Note: the PDK is modified. The flow below ran on IHP SG13G2 with a modified .lib file, in which the cells' delays, pin capacitances and power were randomly rescaled. The results are therefore not those of the original IHP SG13G2. The other PDK files (.lef, .gds, wire RC) are unchanged.

**config.mk**
```make
export PLATFORM = ihp-sg13g2
export DESIGN_NAME = writeback_sequencer
export DESIGN_NICKNAME = d
export VERILOG_FILES = /design/src/rtl/writeback_sequencer_pkg.sv /design/src/rtl/writeback_sequencer_mem_wait_timer.sv /design/src/rtl/writeback_sequencer.sv
export SDC_FILE = /design/constraint.sdc
export NUM_CORES = 1
export LEC_CHECK = 0
export ABC_CLOCK_PERIOD_IN_PS = 1700
export BUFFER_PORTS_ARGS = -buffer_cell sg13g2_buf_2
export CORE_AREA = 17 17 80 83
export CTS_CLUSTER_DIAMETER = 40
export DETAILED_ROUTE_END_ITERATION = 8
export DIE_AREA = 0 0 97 100
export LIB_FILES = /design/modified/sg13g2_stdcell_typ_1p20V_25C.lib
export PLACE_DENSITY = 0.58
export SYNTH_ARGS = -nofsm -noshare
export SYNTH_HDL_FRONTEND = slang
export SYNTH_SLANG_ARGS = --single-unit
```
**constraint.sdc**
```tcl
create_clock -name clk -period 1.7 [get_ports clk]
set_input_delay 0.425 -clock clk [delete_from_list [all_inputs] [get_ports clk]]
set_output_delay 0.425 -clock clk [all_outputs]
set_load 0.01 [all_outputs]
```
**src/rtl/writeback_sequencer_pkg.sv**
```systemverilog
// Shared codes for the writeback path: request kinds, destination/source mux
// selects and the sequencer state encoding.
package writeback_sequencer_pkg;

   localparam logic [2:0] KIND_ALU_RD = 3'd0;
   localparam logic [2:0] KIND_ALU_RT = 3'd1;
   localparam logic [2:0] KIND_LOAD   = 3'd2;
   localparam logic [2:0] KIND_JAL    = 3'd3;
   localparam logic [2:0] KIND_PUSH   = 3'd4;
   localparam logic [2:0] KIND_POP    = 3'd5;

   localparam logic [2:0] DST_RS  = 3'd0;
   localparam logic [2:0] DST_RT  = 3'd1;
   localparam logic [2:0] DST_RD  = 3'd2;
   localparam logic [2:0] DST_R29 = 3'd3;
   localparam logic [2:0] DST_R31 = 3'd4;

   localparam logic [2:0] SRC_ALU   = 3'd0;
   localparam logic [2:0] SRC_MDR   = 3'd1;
   localparam logic [2:0] SRC_PC    = 3'd2;
   localparam logic [2:0] SRC_SP_M4 = 3'd3;
   localparam logic [2:0] SRC_SP_P4 = 3'd4;

   localparam logic [2:0] ST_IDLE   = 3'd0;
   localparam logic [2:0] ST_WB     = 3'd1;
   localparam logic [2:0] ST_SP_ADJ = 3'd2;
   localparam logic [2:0] ST_MEM    = 3'd3;
   localparam logic [2:0] ST_WB_MEM = 3'd4;

   function automatic logic kind_is_legal(input logic [2:0] kind);
      return kind <= KIND_POP;
   endfunction

endpackage

```
**src/rtl/writeback_sequencer_mem_wait_timer.sv**
```systemverilog
// Counts MEM cycles spent waiting on the memory; expired_o flags the last
// allowed cycle so the sequencer can abort in that same cycle.
module mem_wait_timer #(
   parameter int MEM_TIMEOUT = 16
) (
   input  logic clk_i,
   input  logic rst_ni,
   input  logic clear_i,
   input  logic en_i,
   output logic expired_o
);

   localparam int CW = (MEM_TIMEOUT > 2) ? $clog2(MEM_TIMEOUT) : 1;
   localparam logic [CW-1:0] LIMIT = CW'(MEM_TIMEOUT - 1);

   logic [CW-1:0] cnt_q, cnt_d;

   always_comb begin
      cnt_d = cnt_q;
      if (clear_i) begin
         cnt_d = '0;
      end else if (en_i && (cnt_q != LIMIT)) begin
         cnt_d = cnt_q + CW'(1);
      end
   end

   always_ff @(posedge clk_i or negedge rst_ni) begin
      if (!rst_ni) begin
         cnt_q <= '0;
      end else begin
         cnt_q <= cnt_d;
      end
   end

   assign expired_o = (cnt_q == LIMIT);

endmodule

```
**src/rtl/writeback_sequencer.sv**
```systemverilog
// Multicycle writeback controller: sequences register-file writes and the
// memory handshake for loads and stack push/pop, one request at a time.
module writeback_sequencer
   import writeback_sequencer_pkg::*;
#(
   parameter int MEM_TIMEOUT = 16
) (
   input  logic       clk,
   input  logic       reset_n,
   input  logic       req_valid,
   input  logic [2:0] req_kind,
   output logic       req_ready,
   input  logic       mem_ready,
   output logic [2:0] reg_dst,
   output logic [2:0] wb_src,
   output logic       reg_write,
   output logic       mem_req,
   output logic       mem_we,
   output logic       mem_addr_sp,
   output logic       busy,
   output logic       done,
   output logic       err
);

   logic [2:0] state_q, state_d;
   logic [2:0] kind_q, kind_d;
   logic       expired;
   logic       in_mem;

   assign in_mem = (state_q == ST_MEM);

   mem_wait_timer #(
      .MEM_TIMEOUT(MEM_TIMEOUT)
   ) u_timer (
      .clk_i    (clk),
      .rst_ni   (reset_n),
      .clear_i  (!in_mem),
      .en_i     (in_mem && !mem_ready),
      .expired_o(expired)
   );

   always_comb begin
      state_d = state_q;
      kind_d  = kind_q;
      case (state_q)
         ST_IDLE: begin
            if (req_valid) begin
               kind_d = req_kind;
               case (req_kind)
                  KIND_LOAD, KIND_POP: state_d = ST_MEM;
                  KIND_PUSH:           state_d = ST_SP_ADJ;
                  default:             state_d = ST_WB;
               endcase
            end
         end
         ST_WB:     state_d = ST_IDLE;
         ST_SP_ADJ: state_d = (kind_q == KIND_PUSH) ? ST_MEM : ST_IDLE;
         ST_MEM: begin
            // A ready in the limit cycle wins over the timeout.
            if (mem_ready) begin
               case (kind_q)
                  KIND_POP:  state_d = ST_WB_MEM;
                  KIND_LOAD: state_d = ST_WB;
                  default:   state_d = ST_IDLE;
               endcase
            end else if (expired) begin
               state_d = ST_IDLE;
            end
         end
         ST_WB_MEM: state_d = ST_SP_ADJ;
         default:   state_d = ST_IDLE;
      endcase
   end

   always_ff @(posedge clk or negedge reset_n) begin
      if (!reset_n) begin
         state_q <= ST_IDLE;
         kind_q  <= KIND_ALU_RD;
      end else begin
         state_q <= state_d;
         kind_q  <= kind_d;
      end
   end

   always_comb begin
      req_ready   = (state_q == ST_IDLE);
      busy        = (state_q != ST_IDLE);
      reg_dst     = DST_RS;
      wb_src      = SRC_ALU;
      reg_write   = 1'b0;
      mem_req     = 1'b0;
      mem_we      = 1'b0;
      mem_addr_sp = 1'b0;
      done        = 1'b0;
      err         = 1'b0;
      case (state_q)
         ST_WB: begin
            if (kind_is_legal(kind_q)) begin
               reg_write = 1'b1;
               done      = 1'b1;
               case (kind_q)
                  KIND_ALU_RD: begin reg_dst = DST_RD;  wb_src = SRC_ALU; end
                  KIND_JAL:    begin reg_dst = DST_R31; wb_src = SRC_PC;  end
                  KIND_LOAD:   begin reg_dst = DST_RT;  wb_src = SRC_MDR; end
                  default:     begin reg_dst = DST_RT;  wb_src = SRC_ALU; end
               endcase
            end else begin
               err = 1'b1;
            end
         end
         ST_SP_ADJ: begin
            reg_write = 1'b1;
            reg_dst   = DST_R29;
            wb_src    = (kind_q == KIND_PUSH) ? SRC_SP_M4 : SRC_SP_P4;
            done      = (kind_q != KIND_PUSH);
         end
         ST_MEM: begin
            mem_req     = 1'b1;
            mem_we      = (kind_q == KIND_PUSH);
            mem_addr_sp = (kind_q != KIND_LOAD);
            if (mem_ready) begin
               done = (kind_q == KIND_PUSH);
            end else if (expired) begin
               err = 1'b1;
            end
         end
         ST_WB_MEM: begin
            reg_write = 1'b1;
            reg_dst   = DST_RT;
            wb_src    = SRC_MDR;
         end
         default: ;
      endcase
   end

endmodule

```
**ihp-sg13g2_excerpts/config.mk**
```make
# Excerpt of ihp-sg13g2/config.mk
# The design's config.mk overrides what is set with ?=.
export DONT_USE_CELLS += \
sg13g2_lgcp_1 \
sg13g2_sighold \
sg13g2_slgcp_1 \
sg13g2_dfrbp_2
export IO_PLACER_V ?= Metal2
export IO_PLACER_H ?= Metal3
export CORE_MARGIN ?= 17.5
export PLACE_DENSITY ?= 0.65
export MIN_ROUTING_LAYER    ?= Metal2
export MAX_ROUTING_LAYER    ?= Metal5
```
**ihp-sg13g2_excerpts/tech.lef**
```lef
# Excerpt of ihp-sg13g2/lef/sg13g2_tech.lef
LAYER Metal1
  TYPE ROUTING ;
  DIRECTION HORIZONTAL ;
  PITCH 0.42 ;
  WIDTH 0.16 ;
END Metal1
LAYER Metal2
  TYPE ROUTING ;
  DIRECTION VERTICAL ;
  PITCH 0.48 ;
  WIDTH 0.20 ;
END Metal2
LAYER Metal3
  TYPE ROUTING ;
  DIRECTION HORIZONTAL ;
  PITCH 0.42 ;
  WIDTH 0.20 ;
END Metal3
LAYER Metal4
  TYPE ROUTING ;
  DIRECTION VERTICAL ;
  PITCH 0.48 ;
  WIDTH 0.20 ;
END Metal4
LAYER Metal5
  TYPE ROUTING ;
  DIRECTION HORIZONTAL ;
  PITCH 0.42 ;
  WIDTH 0.20 ;
END Metal5
# Excerpt of ihp-sg13g2/lef/sg13g2_stdcell.lef
SITE CoreSite
  CLASS CORE ;
  SIZE 0.48 BY 3.78 ;
END CoreSite
```
**ihp-sg13g2_excerpts/setRC.tcl**
```tcl
# Excerpt of ihp-sg13g2/setRC.tcl
# kohm/um and pF/um, for estimates until the routed wires are extracted.
set_layer_rc -layer Metal2 -resistance 2.53519E-03 -capacitance 1.69121E-04
set_layer_rc -layer Metal3 -resistance 1.54329E-03 -capacitance 1.82832E-04
set_layer_rc -layer Metal4 -resistance 6.31424E-04 -capacitance 1.66454E-04
set_layer_rc -layer Metal5 -resistance 6.84051E-04 -capacitance 8.57431E-05
set_wire_rc -signal -resistance 2.07259E-03 -capacitance 1.73072E-04
set_wire_rc -clock -resistance 2.48603E-03 -capacitance 1.44812E-04
```
**ihp-sg13g2_excerpts/modified/cells.lib**
```liberty
/* modified .lib (not the original values) */
/* An excerpt, not the whole library; the values are the modified ones that the flow read. It holds,
   for a selection of cell families, the type with the most instances after synthesis of the first
   run. It also covers part of the worst setup path after synthesis of the first run. Some of that
   path's arcs have their delay table, with only the index points near the path's slews and loads.
   Of an arc's conditions, only those that set its delay on the path are kept. Further tables are
   examples, with their first few index points only. Other cells, attributes and tables are omitted.
   */
/* /design/modified/sg13g2_stdcell_typ_1p20V_25C.lib (modified) */
library (sg13g2_stdcell_typ_1p20V_25C) {
  delay_model : table_lookup;
  capacitive_load_unit (1,pf);
  leakage_power_unit : "1pW";
  time_unit : "1ns";
  voltage_unit : "1V";
  input_threshold_pct_fall : 50;
  input_threshold_pct_rise : 50;
  nom_voltage : 1.2;
  output_threshold_pct_fall : 50;
  output_threshold_pct_rise : 50;
  slew_lower_threshold_pct_fall : 20;
  slew_lower_threshold_pct_rise : 20;
  slew_upper_threshold_pct_fall : 80;
  slew_upper_threshold_pct_rise : 80;
  power_lut_template (POWER_7x7ds1) {
    variable_1 : input_transition_time;
    variable_2 : total_output_net_capacitance;
  }
  lu_table_template (TIMING_DELAY_7x7ds1) {
    variable_1 : input_net_transition;
    variable_2 : total_output_net_capacitance;
  }
  power_lut_template (passive_POWER_7x1ds1) {
    variable_1 : input_transition_time;
  }
  cell (sg13g2_a21oi_1) {
    area : 9.072;
    cell_leakage_power : 104.174;
    pin (Y) {
      direction : "output";
      function : "!((A1*A2)+B1)";
      max_capacitance : 0.3;
      timing () {
        related_pin : "A1";
        timing_sense : negative_unate;
        timing_type : combinational;
        cell_rise (TIMING_DELAY_7x7ds1) {
          index_1 ("0.0186, 0.0966, 0.174");
          index_2 ("0.001, 0.0234, 0.039");
          values ( \
            "0.0375282, 0.142962, 0.214989", \
            "0.0581182, 0.16893, 0.241295", \
            "0.0693893, 0.190762, 0.264048" \
          );
        }
      }
      internal_power () {
        related_pin : "B1";
        rise_power (POWER_7x7ds1) {
          index_1 ("0.0186, 0.0966");
          index_2 ("0.001, 0.0234");
          values ( \
            "0.0019843, 0.00238021", \
            "0.00193171, 0.00216001" \
          );
        }
      }
    }
    pin (A1) {
      direction : "input";
      capacitance : 0.00388796;
    }
    pin (A2) {
      direction : "input";
      capacitance : 0.00393384;
    }
    pin (B1) {
      direction : "input";
      capacitance : 0.00371299;
    }
  }
  cell (sg13g2_and2_1) {
    area : 9.072;
    cell_leakage_power : 229.809;
    pin (X) {
      direction : "output";
      function : "(A*B)";
      max_capacitance : 0.3;
      timing () {
        related_pin : "B";
        timing_sense : positive_unate;
        timing_type : combinational;
        cell_rise (TIMING_DELAY_7x7ds1) {
          index_1 ("0.0186, 0.0966");
          index_2 ("0.001, 0.0234, 0.039");
          values ( \
            "0.0673212, 0.132722, 0.174132", \
            "0.0966929, 0.162843, 0.204307" \
          );
        }
      }
    }
    pin (A) {
      direction : "input";
      capacitance : 0.00355958;
    }
    pin (B) {
      direction : "input";
      capacitance : 0.00355057;
    }
  }
  cell (sg13g2_buf_2) {
    area : 9.072;
    cell_leakage_power : 185.176;
    pin (X) {
      direction : "output";
      function : "A";
      max_capacitance : 0.6;
      timing () {
        related_pin : "A";
        timing_sense : positive_unate;
        timing_type : combinational;
        cell_rise (TIMING_DELAY_7x7ds1) {
          index_1 ("0.0186, 0.0966, 0.174");
          index_2 ("0.001, 0.0468");
          values ( \
            "0.0420512, 0.0946515", \
            "0.0701313, 0.123542", \
            "0.0882998, 0.142822" \
          );
        }
      }
    }
    pin (A) {
      direction : "input";
      capacitance : 0.00280261;
    }
  }
  cell (sg13g2_dfrbpq_1) {
    area : 48.9888;
    cell_leakage_power : 827.036;
    pin (Q) {
      direction : "output";
      function : "IQ";
      max_capacitance : 0.3;
      timing () {
        related_pin : "CLK";
        timing_sense : non_unate;
        timing_type : rising_edge;
        cell_rise (TIMING_DELAY_7x7ds1) {
          index_1 ("0.0186, 0.0966");
          index_2 ("0.001, 0.0234");
          values ( \
            "0.159438, 0.225987", \
            "0.197761, 0.264896" \
          );
        }
      }
    }
    pin (CLK) {
      direction : "input";
      capacitance : 0.00362828;
      internal_power () {
        rise_power (passive_POWER_7x1ds1) {
          index_1 ("0.0186, 0.0966");
          values ( \
            "0.00927931, 0.00895482" \
          );
        }
      }
    }
    pin (D) {
      direction : "input";
      capacitance : 0.0018597;
    }
    pin (RESET_B) {
      direction : "input";
      capacitance : 0.00666352;
    }
    ff (IQ,IQN) {
      clear : "RESET_B'";
      clocked_on : "CLK";
      next_state : "D";
    }
  }
  cell (sg13g2_inv_1) {
    area : 5.4432;
    cell_leakage_power : 59.223;
    pin (Y) {
      direction : "output";
      function : "!(A)";
      max_capacitance : 0.3;
      timing () {
        related_pin : "A";
        timing_sense : negative_unate;
        timing_type : combinational;
        cell_rise (TIMING_DELAY_7x7ds1) {
          index_1 ("0.0186, 0.0966, 0.174");
          index_2 ("0.001, 0.0234");
          values ( \
            "0.0146009, 0.0602768", \
            "0.0282817, 0.0904391", \
            "0.0351161, 0.114331" \
          );
        }
      }
    }
    pin (A) {
      direction : "input";
      capacitance : 0.00358431;
    }
  }
  cell (sg13g2_mux2_1) {
    area : 18.144;
    cell_leakage_power : 421.24;
    pin (X) {
      direction : "output";
      function : "(!S*A0)+(S*A1)";
      max_capacitance : 0.3;
      timing () {
        related_pin : "A0";
        timing_sense : positive_unate;
        timing_type : combinational;
        cell_rise (TIMING_DELAY_7x7ds1) {
          index_1 ("0.0186, 0.0966");
          index_2 ("0.001, 0.0234");
          values ( \
            "0.0699862, 0.132546", \
            "0.101446, 0.1643" \
          );
        }
      }
    }
    pin (A0) {
      direction : "input";
      capacitance : 0.00305861;
    }
    pin (A1) {
      direction : "input";
      capacitance : 0.00317307;
    }
    pin (S) {
      direction : "input";
      capacitance : 0.00555534;
    }
  }
  cell (sg13g2_nand2b_1) {
    area : 9.072;
    cell_leakage_power : 113.184;
    pin (Y) {
      direction : "output";
      function : "!(!A_N*B)";
      max_capacitance : 0.3;
    }
    pin (A_N) {
      direction : "input";
      capacitance : 0.00269062;
    }
    pin (B) {
      direction : "input";
      capacitance : 0.00363044;
    }
  }
  cell (sg13g2_nand4_1) {
    area : 10.8864;
    pin (Y) {
      direction : "output";
      function : "!(A*B*C*D)";
      max_capacitance : 0.3;
      timing () {
        related_pin : "C";
        timing_sense : negative_unate;
        timing_type : combinational;
        cell_fall (TIMING_DELAY_7x7ds1) {
          index_1 ("0.0186, 0.0966, 0.174");
          index_2 ("0.001, 0.0234");
          values ( \
            "0.0665193, 0.215976", \
            "0.0880656, 0.241166", \
            "0.103121, 0.263063" \
          );
        }
      }
    }
    pin (A) {
      direction : "input";
      capacitance : 0.00344524;
    }
    pin (B) {
      direction : "input";
      capacitance : 0.00361241;
    }
    pin (C) {
      direction : "input";
      capacitance : 0.00363488;
    }
    pin (D) {
      direction : "input";
      capacitance : 0.00359921;
    }
  }
  cell (sg13g2_nor2_1) {
    area : 7.2576;
    cell_leakage_power : 104.484;
    pin (Y) {
      direction : "output";
      function : "!(A+B)";
      max_capacitance : 0.3;
      internal_power () {
        related_pin : "B";
        rise_power (POWER_7x7ds1) {
          index_1 ("0.0186, 0.0966, 0.174");
          index_2 ("0.001, 0.0234");
          values ( \
            "0.00156733, 0.00186049", \
            "0.0015088, 0.00168276", \
            "0.00161692, 0.00166724" \
          );
        }
      }
    }
    pin (A) {
      direction : "input";
      capacitance : 0.00352719;
    }
    pin (B) {
      direction : "input";
      capacitance : 0.00338611;
    }
  }
  cell (sg13g2_nor2b_2) {
    area : 12.7008;
    pin (Y) {
      direction : "output";
      function : "!(A+!B_N)";
      max_capacitance : 0.6;
      timing () {
        related_pin : "A";
        timing_sense : negative_unate;
        timing_type : combinational;
        cell_rise (TIMING_DELAY_7x7ds1) {
          index_1 ("0.0186, 0.0966, 0.174");
          index_2 ("0.001, 0.0468");
          values ( \
            "0.0319508, 0.173595", \
            "0.0533575, 0.210333", \
            "0.0641713, 0.245255" \
          );
        }
      }
    }
    pin (A) {
      direction : "input";
      capacitance : 0.00657911;
    }
    pin (B_N) {
      direction : "input";
      capacitance : 0.00310935;
    }
  }
  cell (sg13g2_o21ai_1) {
    area : 9.072;
    cell_leakage_power : 146.902;
    pin (Y) {
      direction : "output";
      function : "!((A1+A2)*B1)";
      max_capacitance : 0.3;
      timing () {
        related_pin : "B1";
        timing_sense : negative_unate;
        timing_type : combinational;
        when : "(!A1 * A2)";
        cell_rise (TIMING_DELAY_7x7ds1) {
          index_1 ("0.0186, 0.0966");
          index_2 ("0.001, 0.0234");
          values ( \
            "0.0217554, 0.0862063", \
            "0.0414934, 0.122222" \
          );
        }
      }
    }
    pin (A1) {
      direction : "input";
      capacitance : 0.00313554;
    }
    pin (A2) {
      direction : "input";
      capacitance : 0.00310676;
    }
    pin (B1) {
      direction : "input";
      capacitance : 0.00298496;
    }
  }
  cell (sg13g2_or2_1) {
    area : 9.072;
    cell_leakage_power : 104.554;
    pin (X) {
      direction : "output";
      function : "(A+B)";
      max_capacitance : 0.3;
      timing () {
        related_pin : "A";
        timing_sense : positive_unate;
        timing_type : combinational;
        cell_rise (TIMING_DELAY_7x7ds1) {
          index_1 ("0.0186, 0.0966");
          index_2 ("0.001, 0.0234");
          values ( \
            "0.0326927, 0.0709578", \
            "0.0542476, 0.0928162" \
          );
        }
      }
    }
    pin (A) {
      direction : "input";
      capacitance : 0.002765;
    }
    pin (B) {
      direction : "input";
      capacitance : 0.00257277;
    }
  }
  cell (sg13g2_xnor2_1) {
    area : 14.5152;
    cell_leakage_power : 218.139;
    pin (Y) {
      direction : "output";
      function : "!(A^B)";
      max_capacitance : 0.3;
      timing () {
        related_pin : "A";
        timing_sense : non_unate;
        timing_type : combinational;
        cell_rise (TIMING_DELAY_7x7ds1) {
          index_1 ("0.0186, 0.0966");
          index_2 ("0.001, 0.0234");
          values ( \
            "0.042429, 0.145404", \
            "0.0639115, 0.170495" \
          );
        }
      }
    }
    pin (A) {
      direction : "input";
      capacitance : 0.00635262;
    }
    pin (B) {
      direction : "input";
      capacitance : 0.00574979;
    }
  }
}
```
# results with the modified .lib
# Use of the excerpt's cells after synthesis of the first run
synth_cells_by_type:
  columns: ["cell_type", "n", "total_area_um2"]
  rows:
  - ["dfrbpq_1", 10, 489.9]
  - ["nor2_1", 10, 72.6]
  - ["a21oi_1", 9, 81.6]
  - ["o21ai_1", 8, 72.6]
  - ["inv_1", 7, 38.1]
  - ["and2_1", 4, 36.3]
  - ["nand2b_1", 4, 36.3]
  - ["mux2_1", 3, 54.4]
  - ["or2_1", 3, 27.2]
  - ["xnor2_1", 2, 29.0]
  - ["nand4_1", 2, 21.8]
  - ["buf_2", 2, 18.1]
  - ["nor2b_2", 1, 12.7]
  - ["other types (15)", 29, 319.2]
  - ["all cells", 94, 1309.8]

# Cell delays on the worst setup path before layout of the first run
# Ideal clock, no wire load.
synth_launch:
  path_kind: "input to output"
  input_arrival_ns: 0.4250
synth_arcs:
  columns: ["cell_type", "pins", "edge_in_out", "in_slew_ns", "fanout", "output_load_pF", "arc_delay_ns"]
  rows:
  - ["nor2b_2", "A to Y", "fall to rise", 0.0000, 6, 0.0220, 0.0902]
  - ["nand4_1", "C to Y", "rise to fall", 0.1125, 1, 0.0029, 0.1043]
  - ["o21ai_1", "B1 to Y", "fall to rise", 0.0674, 1, 0.0036, 0.0429]
  - ["and2_1", "B to X", "rise to rise", 0.0660, 1, 0.0100, 0.1116]
synth_path_end:
  t_arrival_ns: 0.7739
  t_required_ns: 1.2750
  path_slack_ns: 0.5011

# results with the modified .lib
==> qor.txt, run 1 <==
status = finished clean
Cells after Synth = 94
vias per cell = 6.24
Congestion Overflow GR = 0
DR WL Metal3 = 1220 um
Worst-Margin Slew = 0.219 ns
Arr. time, crit path = 0.99 ns
Lkg Pwr = 166 nW
Metal4 Routed Length = 83 um
Synth Cell Area = 1310 um^2
Hold Slack = 0.331 ns
worst slew margin relative to its limit = 0.913
Worst Slack Setup Final = 0.281 ns
# fillers = 255
Synth Register Bits = 10
CP endpoint kind = output port
syn_nets = 101
worst-case clock buffer depth = 2
clk slew on worst S/H paths = 0.05 ns
largest net degree at the start of global routing = 9
Metal2 Track Usage GR = 0.119
starting density of the core = 0.347
fin nets = 127
Register-to-Register Path Depth = 4
TritonRoute pass-1 iters = 4
Int Pwr = 0.000521 W
VDD IR-drop max = 0.00443 V
vias = 736
FF-to-FF End = kind_q[1]
Setup WS pre-CTS = 0.295 ns
Final setup viols = 0
first-pass GRT wire length = 4360 um
maxcap violations = 0
Antenna Cells = 0
reg2reg setup slack = 0.78 ns
synth cell count leaders = dfrbpq_1 (10), nor2_1 (10), a21oi_1 (9)
Design Area, Final = 1500 um^2
HP Class = reg -> reg
gr busiest metal = Metal2
sequential area share after synthesis = 0.374
FP Rows = 16
Max Freq = 705 MHz
Iter 0 DRT Violations = 83
clock share of power = 0.098
Critical Path RT = 1.27 ns
Sequential Power Share = 0.441
final period utilization = 0.835
antenna violations before repair = 0
Sink Count = 10
Resized cells post-CTS = 0
prevailing post-synth register cell = dfrbpq_1
area share of the largest cell type after synthesis = 0.374
Max Fanout on Critical Path = 6
CTS tree = done
yosys warns = 1
Multi-input gate area = 726 um^2
Tmin final = 1.42 ns
Post-CTS Setup Bufs = 0
worst setup path endpoint = wb_src[1]
Register Area = 490 um^2
wl on Metal2 = 1450 um
Metal3 usage in global routing = 0.0600
top cell type by total area after synthesis = dfrbpq_1
max-fanout violation count = 0
hold wc startpoint = u_timer.cnt_q[3]
FF-to-FF Start = state_q[2]
post-synth cell types = 28
die area = 9700 um^2
Synth-to-Final Area Change = 14.4%
H-tree Lvls = 1
Die Height = 100 um
GRT Util Overall = 0.0426
Crit Path Category = reg -> out
HPWL after DPL = 2170 um
# DRC = 0
CORE AREA = 3770 um^2
drt total wl = 2750 um
combinational share of power = 0.461
RSZ-0062 raised after global routing = false
cts bufs inserted = 3
Die X-Extent = 97 um
Routability Congestion = 0.491
vias in the first global route = 716
DR WL/cell = 23.3 um
Tap Count = 0
Worst setup startpoint = state_q[1]
hold buffers post-CTS = 0
final setup skew = 0.00101 ns
Placed Area = 1470 um^2
worst skew pair latency = 0.12 ns
Synth Area per Inst = 13.9 um^2
synth top area cells = dfrbpq_1 (37%), a21oi_1 (6.2%), nor2_1 (5.5%)
Metal4 GRT Util = 0
Slew Limit Fails = 0
pwr/cell area = 583 nW/um^2
final hold vios = 0
switch share = 0.404
sw power = 0.000353 W
Port Buffers = 20
share of cells above drive strength 1 = 0.237
Startpoint Class = register
Fin Setup TNS = 0 ns
IO Pins = 21
antenna-violating nets left = 0
Root Buffer = buf_2
[worst max-delay path, cell delays in order (launching register included)]
cell      delay (ns)
dfrbpq_1        0.22
buf_1           0.11
buf_1           0.11
nor3_1          0.19
a22oi_1         0.10
nor2_1          0.07
buf_2           0.07
[cell type report]
type                            count  share of cell area
Inverter                            7              0.0254
Sequential cell                    10               0.327
Clock buffer                        3              0.0182
Multi-Input combinational cell     73               0.484
Timing Repair Buffer               25               0.145
[worst min path at each step]
| stage | to | depth (start not counted) |
|---|---|---|
| detailed placement | u_timer.cnt_q[3] | 2 |
| CTS | u_timer.cnt_q[3] | 2 |
| floorplan | u_timer.cnt_q[3] | 2 |
| global route | u_timer.cnt_q[3] | 2 |
| finish | u_timer.cnt_q[3] | 2 |
| global placement | u_timer.cnt_q[3] | 2 |
[metal layers]
metal | vias up | part of all wire
Metal1 | 380 | -
Metal2 | 340 | 0.53
Metal3 | 16 | 0.44
Metal4 | 0 | 0.030
Metal5 | - | 0
[stage by stage]
step,std cells,util,power (W)
2_1_floorplan,94,-,0.000664
3_3_place_gp,115,0.390,0.000790
4_1_cts,118,0.397,0.000882
6_report,118,0.397,0.000874
5_1_grt,118,0.397,0.000943
3_5_place_dp,115,0.390,0.000795
[flip-flops by register name, summed over array words and instances (netlist names)]
| signal | flops |
|---|---|
| u_timer.cnt_q | 4 |
| state_q | 3 |
| kind_q | 3 |
[placed cells by master, fill, tap and decap left out]
master    synthesis  layout
nor3_1            5       5
and2_2            1       1
buf_1             0       5
nand4_1           2       2
inv_1             7       7
a22oi_1           4       4
nand2_1           3       3
nor4_1            1       1
nor2_1           10      10
buf_2             2      23
and4_1            1       1
mux2_1            3       3
and2_1            4       4
and3_1            1       1
a21o_1            1       1
nor2b_1           4       4
nor3_2            1       1
or2_1             3       3
dfrbpq_1         10      10
nand3b_1          2       2
nand3_1           1       1
a21oi_1           9       9
nor2_2            2       2
nor2b_2           1       1
o21ai_1           8       8
nand2b_1          4       4
xnor2_1           2       2
[power groups by stage]
stage                     combinational, W  clock (W)  sequential [W]
after floorplan                   0.000289          0        0.000374
after global placement            0.000403          0        0.000387
after detailed placement          0.000407          0        0.000388
after CTS                         0.000410  0.0000868        0.000385
after global routing              0.000453  0.0000983        0.000392
final                             0.000403  0.0000853        0.000385
[kinds of logic (layout without fill, tap and decap cells)]
| family | after synthesis | after routing | share of synthesized area |
|---|---|---|---|
| AO/OA/AOI/OAI | 22 | 22 | 0.161 |
| XOR/XNOR | 2 | 2 | 0.0222 |
| buffers and inverters | 11 | 35 | 0.0720 |
| flip-flops | 10 | 10 | 0.374 |
| multiplexers | 3 | 3 | 0.0416 |
| AND/OR/NAND/NOR | 46 | 46 | 0.330 |
Power figures use the tool's default switching activity.
==> run 2, diff against run 1 <==
Settings changed: ABC_AREA from default to 1, ABC_CLOCK_PERIOD_IN_PS 1700 to 1500, PLACE_DENSITY 0.58 to 0.55.
Clock period 1.7 ns to 1.5 ns, I/O delays scaled along.
# results with the modified .lib
==> run 2 against run 1 <==
Compared with the run above: global-route usage decreased by 0.43 points; register-to-register slack got worse by 0.18 ns; core utilization is 2.4 points lower; synthesized cell count decreased by 1.1%; combinational power up 12%; first-iteration DRC count down 41%; sequential share of layout area is 2.1 points higher.
==> qor.txt, run 2 <==
status = finished clean (unchanged)
final period utilization = 0.868
worst slew margin relative to its limit = 0.907 (was 0.913)
max reg flops = 4 (unchanged)
Lkg Pwr = 171 nW (was 166 nW)
Routability Congestion = 0.471 (was 0.491)
Hold Path End = u_timer.cnt_q[3] (unchanged)
Tmin final = 1.30 ns
Arr. time, crit path = 0.93 ns (was 0.99 ns)
share of cells above drive strength 1 = 0.239 (was 0.237)
IO Pins = 21 (unchanged)
most common cell in the netlist = nand2_1
reg2reg setup slack = 0.60 ns (was 0.78 ns)
Metal3 usage in global routing = 0.0600 (unchanged)
Post-CTS Setup Bufs = 0 (unchanged)
slowest CP cell = dfrbpq_1 (unchanged)
worst-case clock buffer depth = 2 (unchanged)
Largest Register = u_timer.cnt_q (unchanged)
Register-to-Register Path Depth = 4 (unchanged)
syn_nets = 100 (was 101)
synth top area cells = dfrbpq_1 (41%), nand2_1 (12%), o21ai_1 (9.1%) (was dfrbpq_1 (37%), a21oi_1 (6.2%), nor2_1 (5.5%))
Fin Setup TNS = 0 ns (unchanged)
H-tree Lvls = 1 (unchanged)
cts bufs inserted = 3 (unchanged)
Overall Power = 0.000978 W (was 0.000874 W)
FF-to-FF Start = u_timer.cnt_q[0] (was state_q[2])
starting density of the core = 0.316 (was 0.347)
Synth-to-Final Area Change = 18.1% (was 14.4%)
gr busiest metal = Metal2 (unchanged)
pwr/cell area = 694 nW/um^2 (was 583 nW/um^2)
first-pass GRT wire length = 3940 um (was 4360 um)
RSZ-0062 raised after global routing = false (unchanged)
antenna violations before repair = 0 (unchanged)
clk slew on worst S/H paths = 0.05 ns (about the same)
worst path cell trace = inv_4, nand3_1, nor2_2, inv_1, o21ai_1, buf_2 (was buf_1, buf_1, nor3_1, a22oi_1, nor2_1, buf_2)
Cells after Synth = 93 (was 94)
Metal4 GRT Util = 0 (unchanged)
Max Fanout on Critical Path = 6 (unchanged)
Metal2 Track Usage GR = 0.0986 (was 0.119)
fin nets = 126 (was 127)
top cell type by total area after synthesis = dfrbpq_1 (unchanged)
die area = 9700 um^2 (unchanged)
Synth Area per Inst = 12.8 um^2 (was 13.9 um^2)
FP Rows = 16 (unchanged)
FF-to-FF End = u_timer.cnt_q[0] (was kind_q[1])
most frequent cells in the layout = buf_2 (23), nand2_1 (19), inv_1 (15) (was buf_2 (23), nor2_1 (10), dfrbpq_1 (10))
Final setup viols = 0 (unchanged)
Hold Slack = 0.299 ns (was 0.331 ns)
vias per cell = 5.61 (was 6.24)
vias = 656 (was 736)
Resized cells post-CTS = 0 (unchanged)
Critical Path RT = 1.12 ns (was 1.27 ns)
synth cell count leaders = nand2_1 (19), inv_1 (15), o21ai_1 (12) (was dfrbpq_1 (10), nor2_1 (10), a21oi_1 (9))
HPWL after DPL = 2030 um (was 2170 um)
commonest non-fill, non-tap cell in the layout = buf_2 (unchanged)
Iter 0 DRT Violations = 49 (was 83)
largest registers = u_timer.cnt_q x4, kind_q x3, state_q x3 (unchanged)
Antenna Cells = 0 (unchanged)
maxcap violations = 0 (unchanged)
vias in the first global route = 680 (was 716)
sequential area share after synthesis = 0.411 (was 0.374)
CP endpoint kind = output port (unchanged)
Post-Layout Cell Count = 117 (was 118)
placed insts = 114 (was 115)
Synth Register Bits = 10 (unchanged)
final hold vios = 0 (unchanged)
hold wc startpoint = u_timer.cnt_q[3] (unchanged)
final setup skew = 0.00348 ns (was 0.00101 ns)
max-fanout violation count = 0 (unchanged)
Top Family by Delay on Critical Path = simple AND/OR/NAND/NOR gates (was buffers and inverters)
CORE AREA = 3770 um^2 (unchanged)
CTS tree = done (unchanged)
post-synth cell types = 20 (was 28)
CP peak stage delay = 0.22 ns (about the same)
Sink Count = 10 (unchanged)
Die X-Extent = 97 um (unchanged)
Worst-Margin Slew = 0.234 ns (was 0.219 ns)
Root Buffer = buf_2 (unchanged)
Congestion Overflow GR = 0 (unchanged)
HP Class = reg -> reg (unchanged)
area share of the largest cell type after synthesis = 0.411 (was 0.374)
hold buffers post-CTS = 0 (unchanged)
Startpoint Class = register (unchanged)
prevailing post-synth register cell = dfrbpq_1 (unchanged)
Crit Path Category = reg -> out (unchanged)
yosys warns = 1 (unchanged)
antenna-violating nets left = 0 (unchanged)
Port Buffers = 20 (unchanged)
Die Height = 100 um (unchanged)
Slew Limit Fails = 0 (unchanged)
largest net degree at the start of global routing = 8 (was 9)
GRT Util Overall = 0.0382 (was 0.0426)
worst skew pair latency = 0.12 ns (about the same)
TritonRoute pass-1 iters = 4 (unchanged)
drt total wl = 2380 um (was 2750 um)
Synth Cell Area = 1190 um^2 (was 1310 um^2)
CP bufs+invs = 3 (unchanged)
Min-Delay Path Depth = 2 (unchanged)
Tap Count = 0 (unchanged)
DR WL/cell = 20.3 um (was 23.3 um)
VDD IR-drop max = 0.00402 V (was 0.00443 V)
Worst Slack Setup Final = 0.198 ns (was 0.281 ns)
Max Freq = 768 MHz
Setup WS pre-CTS = 0.337 ns (was 0.295 ns)
# DRC = 0 (unchanged)
-- run 2: cells by family (layout without fill, tap and decap cells) --
group / Yosys count / count (layout) / share of synthesized area
AO/OA/AOI/OAI: 17 / 17 / 0.132
AND/OR/NAND/NOR: 49 / 49 / 0.367
XOR/XNOR: 1 / 1 / 0.0122
buffers and inverters: 16 / 40 / 0.0776
flip-flops: 10 / 10 / 0.411
-- run 2: report_power, final --
part	internal [W]	switching (W)
clock network	0.0000332	0.0000596
logic	0.000178	0.000275
registers	0.000380	0.0000520
total	0.000591	0.000387
-- run 2: layer usage --
metal / up-vias / wire [um]
Metal2: 285 / 1190
Metal1: 362 / -
Metal5: - / 0
Metal3: 9 / 1160
Metal4: 0 / 28
-- run 2: how the worst max path moves through the flow --
stage / to / start / cells past startpoint
CTS: err / state_q[2] / 6
detailed placement: err / state_q[2] / 6
floorplan: done / state_q[2] / 5
global placement: err / state_q[2] / 6
global route: err / state_q[2] / 6
finish: err / state_q[2] / 6
-- run 2: per-stage QoR --
step                cell area (um^2)   util
global placement                1380  0.366
CTS                             1410  0.373
detailed placement              1380  0.366
finish                          1410  0.373
global route                    1410  0.373
floorplan                       1190      -
-- run 2: tightest hold or removal path: stages, from the launching register on --
cell and delay [ns]:
dfrbpq_1 0.19, nand2_1 0.04, o21ai_1 0.03
-- run 2: area by class of cell --
class / count / area, um^2
inverters: 16 / 92.5
clock buffers: 3 / 27.2
multi-input cells: 67 / 610
repair buffers: 21 / 189
flip-flops and latches: 10 / 490
fillers: 251 / 2370
==> run 3, diff against run 2 <==
Settings changed: RECOVER_POWER from default to 100.
# results with the modified .lib
==> run 3 against run 2 <==
Compared with the run above: maximum frequency is 0.30% lower; worst hold slack hardly changed; critical path depth stayed put; setup slack worse by 0.0040 ns; design area is 1.9% lower; sequential share of layout area is 0.69 points higher; global-route usage stayed put; core utilization is 0.72 points lower; register-to-register slack hardly changed.
==> qor.txt, run 3 (same netlist as run 2, synthesis figures left out) <==
status = finished clean (unchanged)
antenna violations before repair = 0 (unchanged)
CP endpoint kind = output port (unchanged)
HPWL after DPL = 2030 um (unchanged)
worst path cell trace = inv_4, nand3_1, nor2_2, inv_1, o21ai_1, buf_1 (was inv_4, nand3_1, nor2_2, inv_1, o21ai_1, buf_2)
Slew Limit Fails = 0 (unchanged)
Lkg Pwr = 170 nW (was 171 nW)
CP peak stage delay = 0.22 ns (about the same)
worst skew pair latency = 0.12 ns (about the same)
Iter 0 DRT Violations = 39 (was 49)
GRT Util Overall = 0.0382 (unchanged)
Top Family by Delay on Critical Path = simple AND/OR/NAND/NOR gates (unchanged)
Crit Path Category = reg -> out (unchanged)
Routability Congestion = 0.471 (unchanged)
Overall Power = 0.000949 W (was 0.000978 W)
CTS tree = done (unchanged)
Final setup viols = 0 (unchanged)
Die Height = 100 um (unchanged)
HP Class = reg -> reg (unchanged)
pwr/cell area = 688 nW/um^2 (was 694 nW/um^2)
commonest non-fill, non-tap cell in the layout = nand2_1 (was buf_2)
share of cells above drive strength 1 = 0.111 (was 0.239)
largest net degree at the start of global routing = 8 (unchanged)
hold buffers post-CTS = 0 (unchanged)
IO Pins = 21 (unchanged)
clk slew on worst S/H paths = 0.05 ns (about the same)
antenna-violating nets left = 0 (unchanged)
cts bufs inserted = 3 (unchanged)
most frequent cells in the layout = nand2_1 (19), buf_1 (16), inv_1 (15) (was buf_2 (23), nand2_1 (19), inv_1 (15))
Tap Count = 0 (unchanged)
CORE AREA = 3770 um^2 (unchanged)
Largest Register = u_timer.cnt_q (unchanged)
drt total wl = 2360 um (was 2380 um)
maxcap violations = 0 (unchanged)
H-tree Lvls = 1 (unchanged)
DR WL/cell = 20.2 um (was 20.3 um)
Arr. time, crit path = 0.93 ns (about the same)
final setup skew = 0.00386 ns (was 0.00348 ns)
starting density of the core = 0.316 (unchanged)
Max Freq = 766 MHz (was 768 MHz)
TritonRoute pass-1 iters = 4 (unchanged)
Port Buffers = 20 (unchanged)
first-pass GRT wire length = 3940 um (unchanged)
Die X-Extent = 97 um (unchanged)
slowest CP cell = dfrbpq_1 (unchanged)
vias per cell = 5.50 (was 5.61)
Root Buffer = buf_2 (unchanged)
Post-CTS Setup Bufs = 0 (unchanged)
final hold vios = 0 (unchanged)
Antenna Cells = 0 (unchanged)
vias in the first global route = 680 (unchanged)
max-fanout violation count = 0 (unchanged)
Sink Count = 10 (unchanged)
worst slew margin relative to its limit = 0.907 (about the same)
fin nets = 126 (unchanged)
Hold Slack = 0.299 ns (about the same)
Startpoint Class = register (unchanged)
die area = 9700 um^2 (unchanged)
largest registers = u_timer.cnt_q x4, kind_q x3, state_q x3 (unchanged)
Synth-to-Final Area Change = 15.8% (was 18.1%)
RSZ-0062 raised after global routing = false (unchanged)
final period utilization = 0.871 (was 0.868)
Max Fanout on Critical Path = 6 (unchanged)
Congestion Overflow GR = 0 (unchanged)
VDD IR-drop max = 0.00401 V (was 0.00402 V)
Tmin final = 1.31 ns (was 1.30 ns)
# DRC = 0 (unchanged)
Resized cells post-CTS = 0 (unchanged)
Fin Setup TNS = 0 ns (unchanged)
Critical Path RT = 1.12 ns (about the same)
CP bufs+invs = 3 (unchanged)
max reg flops = 4 (unchanged)
worst-case clock buffer depth = 2 (unchanged)
Worst-Margin Slew = 0.234 ns (about the same)
vias = 643 (was 656)
FP Rows = 16 (unchanged)
## run 3: cell count changes in the layout (fill, tap and decap cells not counted)
cell   change
buf_1     +15
buf_2     -15
## run 3: layer usage
layer	wire length, um	share of wire	GRT usage	vias to the layer above
Metal1	-	-	-	363
Metal2	1200	0.51	0.0986	274
Metal3	1140	0.48	0.0600	6
Metal4	21	0.0089	0	0
Metal5	0	0	0	-
## run 3: final cells by class
cell class | count | area, um^2
Sequential cell | 10 | 490
Timing Repair Buffer | 21 | 161
Multi-Input combinational cell | 67 | 610
Clock buffer | 3 | 27.2
Inverter | 16 | 92.5
Fill cell | 264 | 2390
## run 3: worst min-delay path, stage by stage, from the launching register on
cell	delay [ns]
dfrbpq_1	0.20
nand2_1	0.04
o21ai_1	0.03
## run 3: final timing paths
| check | start | end | slack, ns | depth (start not counted) |
|---|---|---|---|---|
| setup reg to reg | u_timer.cnt_q[0] | u_timer.cnt_q[0] | 0.60 | 4 |
| hold reg to reg | u_timer.cnt_q[3] | u_timer.cnt_q[3] | 0.30 | 2 |
| max in group asynchronous | reset_n | state_q[2] | 0.80 | 2 |
| min in group asynchronous | reset_n | kind_q[2] | 0.46 | 1 |
| hold / removal | u_timer.cnt_q[3] | u_timer.cnt_q[3] | 0.30 | 2 |
| setup / recovery | state_q[2] | err | 0.19 | 6 |
## run 3: per-stage QoR
stage	area [um^2]	setup WS, ns	instances	util
floorplan	1190	0.462	93	-
global placement	1380	0.375	114	0.366
detailed placement	1380	0.337	114	0.366
CTS	1410	0.189	117	0.373
global route	1380	0.0675	117	0.366
finish	1380	0.194	117	0.366
## run 3: report_power, final
group	switching (W)	total, W	internal (W)
Clock	0.0000600	0.0000934	0.0000332
Combinational	0.000272	0.000425	0.000152
Sequential	0.0000517	0.000431	0.000380
Total	0.000384	0.000949	0.000565
